**config.mk**
```make
export PLATFORM = asap7
export DESIGN_NAME = sram_port_arbiter
export DESIGN_NICKNAME = d
export VERILOG_FILES = /design/src/rtl/sram_arb_pkg.sv /design/src/rtl/sram_port_arbiter_rr.sv /design/src/rtl/sram_port_arbiter.sv
export SDC_FILE = /design/constraint.sdc
export NUM_CORES = 1
export LEC_CHECK = 0
export ABC_AREA = 1
export ABC_CLOCK_PERIOD_IN_PS = 290
export BUFFER_PORTS_ARGS = -buffer_cell BUFx2_ASAP7_75t_R
export CORE_ASPECT_RATIO = 1.1
export CORE_MARGIN = 0.75
export CORE_UTILIZATION = 28
export CORNER = BC
export CTS_CLUSTER_SIZE = 14
export DETAILED_ROUTE_END_ITERATION = 8
export PLACE_DENSITY_LB_ADDON = 0.25
export SLEW_MARGIN = 20
export SYNTH_ARGS = -nofsm -noshare
export SYNTH_HDL_FRONTEND = slang
export SYNTH_HIERARCHICAL = 1
export SYNTH_MINIMUM_KEEP_SIZE = 0
export SYNTH_SLANG_ARGS = --single-unit
export TNS_END_PERCENT = 30
```
**constraint.sdc**
```tcl
# times in ps, capacitances in fF
create_clock -name clk -period 290 [get_ports clk]
set_input_delay 43.5 -clock clk [delete_from_list [all_inputs] [get_ports clk]]
set_output_delay 43.5 -clock clk [all_outputs]
set_load 2 [all_outputs]
```
**src/rtl/sram_arb_pkg.sv**
```systemverilog
// sram_arb_pkg: shared types and default widths for the SRAM port arbiter.
package sram_arb_pkg;
  typedef enum logic [1:0] {RUN, DRAIN, SLEEP, WAKE} arb_state_e;
  localparam int NUM_PORTS   = 2;
  localparam int SRAM_ADDR_W = 10;
  localparam int SRAM_DATA_W = 32;
endpackage

```
**src/rtl/sram_port_arbiter_rr.sv**
```systemverilog
// rr_arbiter2: two-way round-robin grant; the pointer favours the port not granted last.
module rr_arbiter2
  import sram_arb_pkg::*;
(
  input  logic                 clk,
  input  logic                 rst,
  input  logic [NUM_PORTS-1:0] i_valid,
  input  logic                 i_en,
  output logic                 o_gnt,
  output logic                 o_idx
);
  logic r_ptr;
  assign o_idx = i_valid[1] & (~i_valid[0] | r_ptr);
  assign o_gnt = i_en & (|i_valid);
  always_ff @(posedge clk) begin
    if (rst) r_ptr <= 1'b0;
    else if (o_gnt) r_ptr <= ~o_idx;
  end
endmodule

```
**src/rtl/sram_port_arbiter.sv**
```systemverilog
// sram_port_arbiter: shares a single-port SRAM macro between core and vector ports,
// with round-robin grants, one-cycle read return and retention sequencing.
module sram_port_arbiter
  import sram_arb_pkg::*;
#(
  parameter int         ADDR_W  = SRAM_ADDR_W,
  parameter int         DATA_W  = SRAM_DATA_W,
  parameter logic [2:0] EMA_VAL = 3'b000
) (
  input  logic                          clk,
  input  logic                          rst,
  input  logic [NUM_PORTS-1:0]          req_valid,
  output logic [NUM_PORTS-1:0]          req_ready,
  input  logic [NUM_PORTS-1:0]          req_we,
  input  logic [NUM_PORTS*ADDR_W-1:0]   req_addr,
  input  logic [NUM_PORTS*DATA_W-1:0]   req_wdata,
  output logic [NUM_PORTS-1:0]          resp_valid,
  output logic [DATA_W-1:0]             resp_rdata,
  input  logic                          sleep_req,
  output logic                          sleep_ack,
  output logic                          sram_cen,
  output logic                          sram_wen,
  output logic [ADDR_W-1:0]             sram_addr,
  output logic [DATA_W-1:0]             sram_d,
  input  logic [DATA_W-1:0]             sram_q,
  output logic [2:0]                    sram_ema,
  output logic                          sram_retn
);
  arb_state_e r_state;
  logic       r_rd_pend;
  logic       r_rd_id;
  logic       w_en;
  logic       w_gnt;
  logic       w_idx;
  logic       w_resp;
  logic       w_sleep;

  // Grants only in RUN with no sleep request, so sleep wins over pending valids.
  assign w_en = ~rst & (r_state == RUN) & ~sleep_req;

  rr_arbiter2 u_rr (
    .clk     (clk),
    .rst     (rst),
    .i_valid (req_valid),
    .i_en    (w_en),
    .o_gnt   (w_gnt),
    .o_idx   (w_idx)
  );

  assign req_ready = w_gnt ? (w_idx ? 2'b10 : 2'b01) : 2'b00;
  assign sram_cen  = ~w_gnt;
  assign sram_wen  = ~(w_gnt & req_we[w_idx]);
  assign sram_addr = ~w_gnt ? '0 : w_idx ? req_addr[2*ADDR_W-1:ADDR_W] : req_addr[ADDR_W-1:0];
  assign sram_d    = ~w_gnt ? '0 : w_idx ? req_wdata[2*DATA_W-1:DATA_W] : req_wdata[DATA_W-1:0];
  assign sram_ema  = EMA_VAL;

  // Responses are masked during reset so a pending read is dropped immediately.
  assign w_resp     = r_rd_pend & ~rst;
  assign resp_valid = ~w_resp ? 2'b00 : r_rd_id ? 2'b10 : 2'b01;
  assign resp_rdata = w_resp ? sram_q : '0;
  assign w_sleep    = (r_state == SLEEP) & ~rst;
  assign sleep_ack  = w_sleep;
  assign sram_retn  = ~w_sleep;

  always_ff @(posedge clk) begin
    if (rst) begin
      r_state   <= RUN;
      r_rd_pend <= 1'b0;
      r_rd_id   <= 1'b0;
    end else begin
      r_rd_pend <= w_gnt & ~req_we[w_idx];
      r_rd_id   <= w_idx;
      case (r_state)
        RUN:     r_state <= sleep_req ? DRAIN : RUN;
        DRAIN:   r_state <= SLEEP;
        SLEEP:   r_state <= sleep_req ? SLEEP : WAKE;
        default: r_state <= RUN;
      endcase
    end
  end
endmodule

```
* Yosys cells after proc, flatten, opt, wreduce, memory -nomap -nowiden
Index checks and enable logic that the tools add are counted.
** Storage, ports and cells
- Bits in registers :: 5
- Logic and storage cells :: 40
** Operators by class
- Order comparisons :: 1
- Equality and inequality tests :: 2
- Multiplexer cells :: 14
- Bitwise gates (word level) :: 17
- Reduce and logical (&&, ||, !) cells :: 2
** Operator list (number)
- $mux W32 :: 3
- $mux W10 :: 2
- $and A1 B1 Y1 :: 8
- $mux W2 :: 4
- $not A1 Y1 :: 8
- $pmux W2 S3 :: 1
- $mux W1 :: 4
- $eq A2 B1 Y1 const B :: 1
- $eq A2 B2 Y1 const B :: 1
- $logic_not A2 Y1 :: 1
- $lt A1 B2 Y1 const B :: 1
- $reduce_or A2 Y1 :: 1
- $or A1 B1 Y1 :: 1

* Logic depth before layout (Yosys ltp)
Gate-level depths: netlist of run 1.
- Depth after elaboration :: 7
- Depth in mapped cells :: 9
- Gate-level depth less buffers :: 6

* By module
The synthesis of run 1 kept the hierarchy.
** Modules (own cells, without submodules)
- sram_port_arbiter :: times used 1, cells each 210, area each 18.633 um2, sequential area each 1.166 um2
- rr_arbiter2 :: times used 1, cells each 9, area each 1.108 um2, sequential area each 0.292 um2

* Worst setup path after synthesis of run 1
Ideal clock, no wire load.
- Path type :: reg-to-output
- Start :: reg r_state[0]
- End :: out sram_d[22]
- Arrival time :: 188.5 ps
- Path slack :: 58.0 ps
- Stages on the path, launching flop included :: 9
- Path buffers :: 2
- Cell sequence :: DFFHQNx1 AND2x2 AND3x1 OAI21x1 INVx1 BUFx6f NAND2x2 BUFx12f OAI22x1
** Between the ends
- Longest elaborated chain between the ends :: 5
** RTL lines
- from (decl) :: line sram_port_arbiter.sv:29 : arb_state_e r_state;
- from (signal assigned) :: line sram_port_arbiter.sv:74 : RUN: r_state <= sleep_req ? DRAIN : RUN;
- from (signal assigned) :: line sram_port_arbiter.sv:76 : SLEEP: r_state <= sleep_req ? SLEEP : WAKE;
- $logic_not A2 Y1 :: line sram_port_arbiter.sv:39 : assign w_en = ~rst & (r_state == RUN) & ~sleep_req;
- $and A1 B1 Y1 (2 in a row) :: line sram_port_arbiter.sv:39
- via w_en :: line sram_port_arbiter.sv:32 : logic w_en;
- $and A1 B1 Y1 :: line sram_port_arbiter_rr.sv:14 : assign o_gnt = i_en & (|i_valid);
- via w_gnt :: line sram_port_arbiter.sv:33 : logic w_gnt;
- $mux W32 :: line sram_port_arbiter.sv:54 : assign sram_d = ~w_gnt ? '0 : w_idx ? req_wdata[2*DATA_W-1:DATA_W] : req_wdata[DATA_W-1:0];
- to (decl) :: line sram_port_arbiter.sv:24 : output logic [DATA_W-1:0] sram_d,
The timed path passes the listed nets, and every way through them passes these cells.

* Worst setup path after layout of run 1
- Start :: reg r_state[0]
- End :: out sram_d[6]
Same word-level chain as after synthesis.

==> run_results.csv, run 1 <==
group,metric,value,unit
setup_path,cp.arrival,238,ps
timing,finalSetupTns,0,ps
detailed_routing,wl_m3,285,um
setup_path,crit_family,"buffers and inverters",
detailed_routing,wl_per_cell,1.39,um
timing,holdWs,29.6,ps
power_and_ir_drop,total_power,0.000176,W
floorplan,die_y,10.3,um
synthesis,synth.cell_area,19.7,sq um
global_route,grt_pass1_wl,1060,um
timing,grt_setup_unrepaired,"false",
clock_network,cts_tree,"done",
synthesis,synth_top_area_cell,"OAI22x1",
power_and_ir_drop,leakagePower,21.0,nW
clock_network,post-cts-setup-buffer-count,0,
clock_network,post_cts_resized,0,
setup_path,required,247,ps
global_route,grt_max_degree,38,
floorplan,start_util,28.6,%
floorplan,io_pins,208,
synthesis,syn_inst,219,
final_layout,num-fill-cells,440,
setup_path,path_cells,"AND2x2 -> AND3x1 -> OAI21x1 -> INVx1 -> NAND2x2 -> BUFx6f -> OAI22x1 -> BUFx2",
power_and_ir_drop,clkPwrFrac,16.1,%
synthesis,synthTopCellsByArea,"OAI22x1 31%, INVx1 20%, AND3x1 16%, DFFHQNx1 7.4%, BUFx12f 5.3%",
power_and_ir_drop,sw_frac_of_total,40.3,%
final_layout,regArea,1.46,sq um
timing,slew-limit-headroom,78.1,%
setup_path,cp_max_fo,11,
power_and_ir_drop,p_comb_share,66.9,%
clock_network,clock_path_buffers,2,
clock_network,clkLatencyLatePin,26,ps
setup_path,cp-start-kind,"register",
setup_path,cp.depth,8,
setup_path,end_kind,"output pin",
detailed_routing,drc,0,
setup_path,r2r_start,"r_state[0]",
final_layout,drive_gt1_share,54.5,%
detailed_routing,viasPerCell,5.26,
timing,fin_crit_sh,97.1,%
clock_network,clk_pin_slew,9,ps
synthesis,synth_cell_types,18,
synthesis,synth_top_area_share,31.0,%
clock_network,cts.sinks,5,
clock_network,h-tree-depth,1,
power_and_ir_drop,powerDensity,4940,mW/mm^2
synthesis,ys.flop_type,"DFFHQNx1",
placed_design,dp_hpwl,603,um
detailed_routing,drt-total-wl,675,um
setup_path,crit_buf_inv,3,
floorplan,die_w,9.51,um
timing,setup_viol,0,
setup_path,r2r.worst_path.cells,6,
setup_path,crit_slowest_cell,"DFFHQNx1",
outcome,status,"completed",
timing,finalHoldViolCount,0,
synthesis,yosys-top-cells-count,"92 x INVx1, 42 x OAI22x1, 36 x AND3x1, 9 x BUFx2, 5 x DFFHQNx1",
detailed_routing,wl_m2,204,um
detailed_routing,via_count,2545,
detailed_routing,ant_nets,0,
setup_path,worst_path_largest_cell_delay,38,ps
floorplan,num_rows,32,
timing,clock_skew,1.07,ps
setup_path,regToRegEndpoint,"r_rd_pend",
synthesis,avgSynthCellArea,0.0901,sq um
synthesis,yosysMostFrequentCell,"INVx1",
synthesis,yosys_warnings,33,
detailed_routing,drtPass1Iterations,3,
synthesis,ys_seq_elements,5,
global_route,grt_usage,8.09,%
placed_design,io_buffers,204,
setup_path,reg2reg_slack,135,ps
worst_hold_path,hold_path.class,"primary input to register",
setup_path,critical_path_class,"register to output pin",
final_layout,multi_input_area,11.6,sq um
timing,period_minus_slack,282,ps
placed_design,gp_congestion,0.579,
global_route,overflow,0,
final_layout,area_growth,80.4,%
timing,tightestPinTransition,70.1,ps
setup_path,endpoint,"sram_d[6]",
synthesis,seq_area_frac_synth,7.39,%
timing,slew_violations,0,
floorplan,fp.dieArea,98.0,sq um
power_and_ir_drop,p_int,0.000105,W
detailed_routing,drtIter0Drc,46,
global_route,grt_pass1_vias,2667,
setup_path,crit_start,"r_state[0]",
clock_network,cts_buffers,3,
power_and_ir_drop,p_sw,0.0000709,W
clock_network,root_buffer,"BUFx2",
clock_network,hold_buffers,0,
floorplan,core_area,69.1,sq um
synthesis,async_flop_share,0,%
final_layout,nets,544,
timing,max_freq,3.55,GHz
power_and_ir_drop,ir_drop,1.58,mV
detailed_routing,dr_wl_m4,99,um
power_and_ir_drop,seq_power_share,17.0,%
final_layout,antenna_cells,0,
flow_run,cap_viol_max_count,0,
-- cells by family after synthesis --
group	Yosys count	share of synthesized area, %
buf+inv	115	33.5
other cells	1	0.222
flops	5	7.39
simple gates	51	25.0
compound gates	47	34.0
-- metal layers --
layer / track usage [%] / part of all wire, % / vias to the layer above
M1: - / - / 1068
M2: 15.3 / 30 / 1116
M3: 15.2 / 42 / 231
M4: 4.00 / 15 / 130
M5: 5.31 / 13 / 0
M6: 0 / 0 / 0
M7: 0 / 0 / -
-- worst min-delay path by stage --
| stage | start | depth (start not counted) | endpoint |
|---|---|---|---|
| after floorplan | rst | 1 | r_rd_id |
| after global placement | r_state[0] | 2 | r_state[1] |
| after detailed placement | r_state[0] | 2 | r_state[1] |
| after CTS | rst | 2 | r_rd_id |
| after global routing | rst | 2 | r_rd_id |
| final | rst | 2 | r_rd_id |
-- cell usage in the layout, fill, tap and decap left out --
cell / synthesis / final
AOI21x1: 2 / 2
AND3x1: 36 / 36
NOR3x1: 1 / 1
BUFx3: 4 / 6
DFFHQNx1: 5 / 5
NAND2x2: 3 / 3
NAND2x1: 2 / 2
OAI22x1: 42 / 42
NOR2x1: 2 / 2
BUFx2: 9 / 208
AND2x2: 4 / 4
INVx1: 92 / 92
TIELOx1: 1 / 3
INVx2: 4 / 4
BUFx6f: 2 / 4
OAI21x1: 3 / 3
NAND3x1: 3 / 3
-- cell type report --
type / count / area share [%]
tie: 3 / 0.368
inverter: 96 / 12.0
tap: 64 / 5.24
multi-input combinational: 98 / 32.7
sequential: 5 / 4.09
clock buffer: 4 / 0.819
timing repair buffer: 214 / 44.9
-- power by group through the flow --
stage                     combinational [W]   clock, W  sequential [W]
after floorplan                   0.0000641          0       0.0000317
after global placement             0.000117          0       0.0000306
after detailed placement           0.000118          0       0.0000306
after CTS                          0.000118  0.0000288       0.0000300
after global routing               0.000123  0.0000304       0.0000301
final                              0.000118  0.0000284       0.0000300
-- stage by stage --
| stage | instance area (sq um) | utilization (%) | worst slack (ps) | instances |
|---|---|---|---|---|
| 2_1_floorplan | 19.8 | - | 58.0 | 221 |
| 3_3_place_gp | 35.3 | 51.2 | 27.1 | 480 |
| 3_5_place_dp | 35.3 | 51.2 | 25.7 | 480 |
| 4_1_cts | 35.6 | 51.6 | 10.3 | 484 |
| 5_1_grt | 35.6 | 51.6 | 0.489 | 484 |
| 6_report | 35.6 | 51.6 | 8.30 | 484 |
-- registers in the layout, summed over array words and instances (netlist names) --
name,count
r_state,2
r_rd_pend,1
u_rr/r_ptr,1
r_rd_id,1
Note: power is estimated with default switching activity, not from simulation.
==> run 2: changes to the inputs <==
- CELL_PAD_IN_SITES_DETAIL_PLACEMENT: unset -> 0
- CELL_PAD_IN_SITES_GLOBAL_PLACEMENT: unset -> 1
- CORE_UTILIZATION: 28 -> 20
==> run 2 against run 1 <==
  * Clock skew shrank 0.10 ps
  * Global-route usage is 1.8 points lower
  * Cell area is 0.98% higher
  * Hold slack worse by 0.48 ps
  * Largest power group unchanged
==> run_results.csv, run 2 (synthesis gave the netlist of run 1 again) <==
group,metric,value,unit
outcome,status,"completed",
timing,tightestPinTransition,79.0,ps
clock_network,clk_pin_slew,9,ps
floorplan,io_pins,208,
floorplan,fp.dieArea,131,sq um
clock_network,cts_buffers,3,
final_layout,drive_gt1_share,54.9,%
timing,slew_violations,0,
worst_hold_path,hold_path.class,"primary input to register",
final_layout,antenna_cells,0,
detailed_routing,drtIter0Drc,16,
detailed_routing,drtPass1Iterations,3,
detailed_routing,wl_m3,286,um
floorplan,die_w,11.0,um
clock_network,clock_path_buffers,2,
final_layout,largest_reg_flops,2,
timing,max_freq,3.57,GHz
clock_network,root_buffer,"BUFx2",
flow_run,cap_viol_max_count,0,
detailed_routing,via_count,2516,
floorplan,num_rows,38,
setup_path,end_kind,"output pin",
timing,slew-limit-headroom,75.3,%
timing,fin_crit_sh,96.7,%
timing,finalSetupTns,0,ps
final_layout,layout_common_cells,"208 x BUFx2, 91 x INVx1, 42 x OAI22x1",
detailed_routing,drt-total-wl,715,um
timing,finalHoldViolCount,0,
power_and_ir_drop,leakagePower,21.1,nW
floorplan,core_area,97.0,sq um
final_layout,regMostFlops,"r_state",
placed_design,gp_congestion,0.568,
final_layout,final_common_cell,"BUFx2",
setup_path,required,247,ps
timing,period_minus_slack,280,ps
clock_network,clkLatencyLatePin,26,ps
placed_design,dp_hpwl,643,um
detailed_routing,dr_wl_m4,115,um
detailed_routing,ant_nets,0,
clock_network,cts_tree,"done",
final_layout,nets,543,
setup_path,cp.arrival,237,ps
final_layout,area_growth,82.2,%
setup_path,crit_slowest_cell,"DFFHQNx2",
global_route,grt_pass1_wl,1090,um
timing,setup_viol,0,
floorplan,start_util,20.4,%
power_and_ir_drop,ir_drop,1.12,mV
floorplan,die_y,11.9,um
setup_path,crit_family,"simple AND/OR/NAND/NOR gates",
clock_network,h-tree-depth,1,
timing,grt_setup_unrepaired,"false",
setup_path,critical_path_class,"register to output pin",
setup_path,crit_buf_inv,3,
global_route,grt_pass1_vias,2601,
final_layout,num-fill-cells,546,
placed_design,placed_cells,491,
final_layout,final_core_util,37.1,%
clock_network,hold_buffers,0,
setup_path,worst_path_largest_cell_delay,48,ps
placed_design,io_buffers,204,
global_route,overflow,0,
global_route,grt_usage,6.27,%
clock_network,cts.sinks,5,
timing,clock_skew,0.973,ps
detailed_routing,drc,0,
detailed_routing,wl_m2,212,um
detailed_routing,viasPerCell,5.08,
setup_path,cp_max_fo,16,
global_route,grt_max_degree,38,
setup_path,cp-start-kind,"register",
setup_path,path_cells,"AND2x2 -> AND3x1 -> OAI21x1 -> INVx2 -> NAND2x2 -> BUFx6f -> OAI22x1 -> BUFx2",
power_and_ir_drop,powerDensity,4920,mW/mm^2
detailed_routing,wl_per_cell,1.44,um
final_layout,final_cells,495,
-- run 2: layout make-up --
type	instances	area, sq um	share of cell area (%)
Timing Repair Buffer	213	16.0	44.3
Sequential cell	5	1.47	4.09
Inverter	96	4.27	11.9
Tap cell	76	2.22	6.16
Multi-Input combinational cell	98	11.6	32.3
Clock buffer	4	0.292	0.811
Tie cell	3	0.131	0.365
-- run 2: final timing paths --
| kind | depth (start not counted) | slack (ps) | endpoint | start |
|---|---|---|---|---|
| worst min-delay path | 2 | 29 | r_rd_id | rst |
| worst min register to register | 2 | 52 | r_state[1] | r_state[0] |
| worst max-delay path | 8 | 10 | sram_d[27] | r_state[1] |
| worst max register to register | 6 | 135 | r_rd_pend | r_state[1] |
-- run 2: per-layer routing --
layer	vias to the layer above	share of wire [%]	GRT usage [%]
M1	1066	-	-
M2	1096	30	11.9
M3	236	40	11.2
M4	118	16	3.58
M5	0	14	4.53
M6	0	0	0
M7	-	0	0
-- run 2: through the flow --
| step | setup slack [ps] | cell area [sq um] | hold slack, ps | total power (W) |
|---|---|---|---|---|
| CTS | 8.28 | 36.0 | 29.0 | 0.000178 |
| floorplan | 58.0 | 19.8 | 39.9 | 0.0000958 |
| detailed placement | 22.5 | 35.6 | 50.2 | 0.000149 |
| global route | 0.705 | 36.0 | 29.3 | 0.000185 |
| global placement | 25.9 | 35.6 | 50.8 | 0.000148 |
| finish | 9.58 | 36.0 | 29.1 | 0.000177 |
-- run 2: worst reg2reg max path, delay by kind of cell, from the launching register on --
| family | cells | stage delay (ps) |
|---|---|---|
| simple gates | 4 | 66 |
| compound gates | 1 | 15 |
| buf+inv | 1 | 18 |
| flops | 1 | 48 |
-- run 2: timing repair --
action	in CTS	in global routing
setup buffers	0	0
gates resized for setup	1	1
endpoints found under the setup margin	36	14
-- run 2: report_power, final --
| group | switching, W | total [W] | internal, W |
|---|---|---|---|
| Combinational | 0.0000588 | 0.000117 | 0.0000580 |
| Clock | 0.0000113 | 0.0000294 | 0.0000181 |
| Sequential | 0.00000178 | 0.0000307 | 0.0000289 |
==> run 3: changes to the inputs <==
- SETUP_SLACK_MARGIN: unset -> 20.0
==> run 3 against run 2 <==
  * Sequential cell count is the same
  * Via count grew 1.0%
  * Sequential power shrank 2%
  * Maximum frequency grew 7.5%
  * Total power grew 1.9%
  * Worst setup slack gained 20 ps
  * Clock-buffer cell count is the same
  * Global-route usage is essentially flat
  * Clock power is essentially flat
  * Largest cell class unchanged
  * Highest routed layer unchanged
==> run_results.csv, run 3 (synthesis gave the netlist of run 1 again) <==
group,metric,value,unit
setup_path,worst_path_largest_cell_delay,38,ps
setup_path,crit_family,"simple AND/OR/NAND/NOR gates",
timing,slew_violations,0,
setup_path,end_kind,"output pin",
clock_network,cts_tree,"done",
final_layout,layout_common_cells,"208 x BUFx2, 91 x INVx1, 42 x OAI22x1",
placed_design,dp_hpwl,643,um
placed_design,gp_congestion,0.568,
setup_path,crit_buf_inv,3,
timing,tightestPinTransition,78.6,ps
setup_path,required,247,ps
power_and_ir_drop,ir_drop,1.12,mV
final_layout,nets,549,
clock_network,clkLatencyLatePin,26,ps
timing,finalSetupTns,0,ps
final_layout,antenna_cells,0,
power_and_ir_drop,powerDensity,4910,mW/mm^2
timing,clock_skew,0.978,ps
worst_hold_path,hold_path.class,"primary input to register",
timing,max_freq,3.84,GHz
detailed_routing,drtPass1Iterations,3,
flow_run,cap_viol_max_count,0,
setup_path,cp-start-kind,"register",
timing,period_minus_slack,261,ps
timing,finalHoldViolCount,0,
outcome,status,"completed",
detailed_routing,drc,0,
worst_hold_path,hold_depth,2,
floorplan,start_util,20.4,%
timing,slew-limit-headroom,75.4,%
timing,holdWs,29.1,ps
worst_hold_path,min_to,"r_rd_id",
clock_network,root_buffer,"BUFx2",
floorplan,fp.dieArea,131,sq um
setup_path,reg2reg_slack,144,ps
detailed_routing,via_count,2542,
setup_path,cp.arrival,217,ps
detailed_routing,wl_per_cell,1.43,um
global_route,grt_usage,6.27,%
placed_design,io_buffers,204,
final_layout,area_growth,86.1,%
final_layout,largest_reg_flops,2,
final_layout,drive_gt1_share,55.3,%
floorplan,num_rows,38,
detailed_routing,viasPerCell,5.07,
floorplan,die_y,11.9,um
setup_path,r2r.worst_path.cells,6,
final_layout,final_common_cell,"BUFx2",
final_layout,regMostFlops,"r_state",
floorplan,die_w,11.0,um
global_route,grt_pass1_wl,1090,um
timing,grt_setup_unrepaired,"false",
clock_network,h-tree-depth,1,
clock_network,clock_path_buffers,2,
setup_path,cp_max_fo,12,
timing,setup_viol,0,
setup_path,regToRegEndpoint,"r_rd_pend",
setup_path,crit_slowest_cell,"DFFHQNx1",
clock_network,cts_buffers,3,
clock_network,cts.sinks,5,
setup_path,r2r_start,"r_state[0]",
power_and_ir_drop,leakagePower,22.4,nW
clock_network,hold_buffers,0,
detailed_routing,ant_nets,0,
clock_network,clk_pin_slew,9,ps
detailed_routing,drtIter0Drc,13,
global_route,overflow,0,
setup_path,path_cells,"AND2x2 -> AND3x1 -> OAI21x1 -> INVx2 -> NAND2x2 -> BUFx6f -> OAI22x1 -> BUFx2",
worst_hold_path,worstHoldStart,"rst",
floorplan,core_area,97.0,sq um
timing,fin_crit_sh,89.9,%
detailed_routing,drt-total-wl,717,um
floorplan,io_pins,208,
global_route,grt_pass1_vias,2605,
global_route,grt_max_degree,38,
setup_path,critical_path_class,"register to output pin",
## run 3: area by class of cell
cell class | instances | area [sq um]
Clock buffer | 4 | 0.292
Fill cell | 551 | 60.2
Inverter | 96 | 4.27
Multi-Input combinational cell | 98 | 11.6
Sequential cell | 5 | 1.46
Tap cell | 76 | 2.22
Tie cell | 3 | 0.131
Timing Repair Buffer | 219 | 16.7
## run 3: worst max-delay path by stage
stage,from,depth (start not counted),to
after global routing,r_state[0],8,sram_d[19]
final,r_state[0],8,sram_d[15]
after floorplan,r_state[0],8,sram_d[22]
after CTS,r_state[0],8,sram_d[15]
after detailed placement,sleep_req,9,sram_d[27]
after global placement,sleep_req,9,sram_d[1]
## run 3: repair_timing
item	4_1_cts	5_1_grt
pin swaps	0	2
setup endpoints to repair	38	36
setup buffers	1	5
resized for setup	2	2
## run 3: report_power, final
part	internal, W	switching [W]
logic	0.0000609	0.0000600
registers	0.0000287	0.00000124
clock network	0.0000181	0.0000113
## run 3: layer usage
metal  routed length [um]  vias to the layer above  share of wire, %  track usage (%)
M1                      -                     1078                 -                -
M3                    284                      233                40             11.2
M5                    104                        0                15             4.53
M7                      0                        -                 0                0
M4                    115                      119                16             3.58
M2                    213                     1112                30             11.9
M6                      0                        0                 0                0
## run 3: through the flow
stage,cell area [sq um],power (W),worst slack [ps],std cells,utilization (%)
finish,36.7,0.000180,29.3,501,37.9
CTS,36.2,0.000179,20.6,496,37.3
detailed placement,35.6,0.000149,22.5,491,36.8
global route,36.7,0.000188,21.4,501,37.9
floorplan,19.8,0.0000958,58.0,221,-
global placement,35.6,0.000148,25.9,491,36.8
## run 3: worst reg2reg max path: stages (launching register included)
cell,delay (ps)
DFFHQNx1,38
AND2x2,19
AND3x1,25
OAI21x1,15
INVx2,18
NAND2x1,10
NOR3x1,11
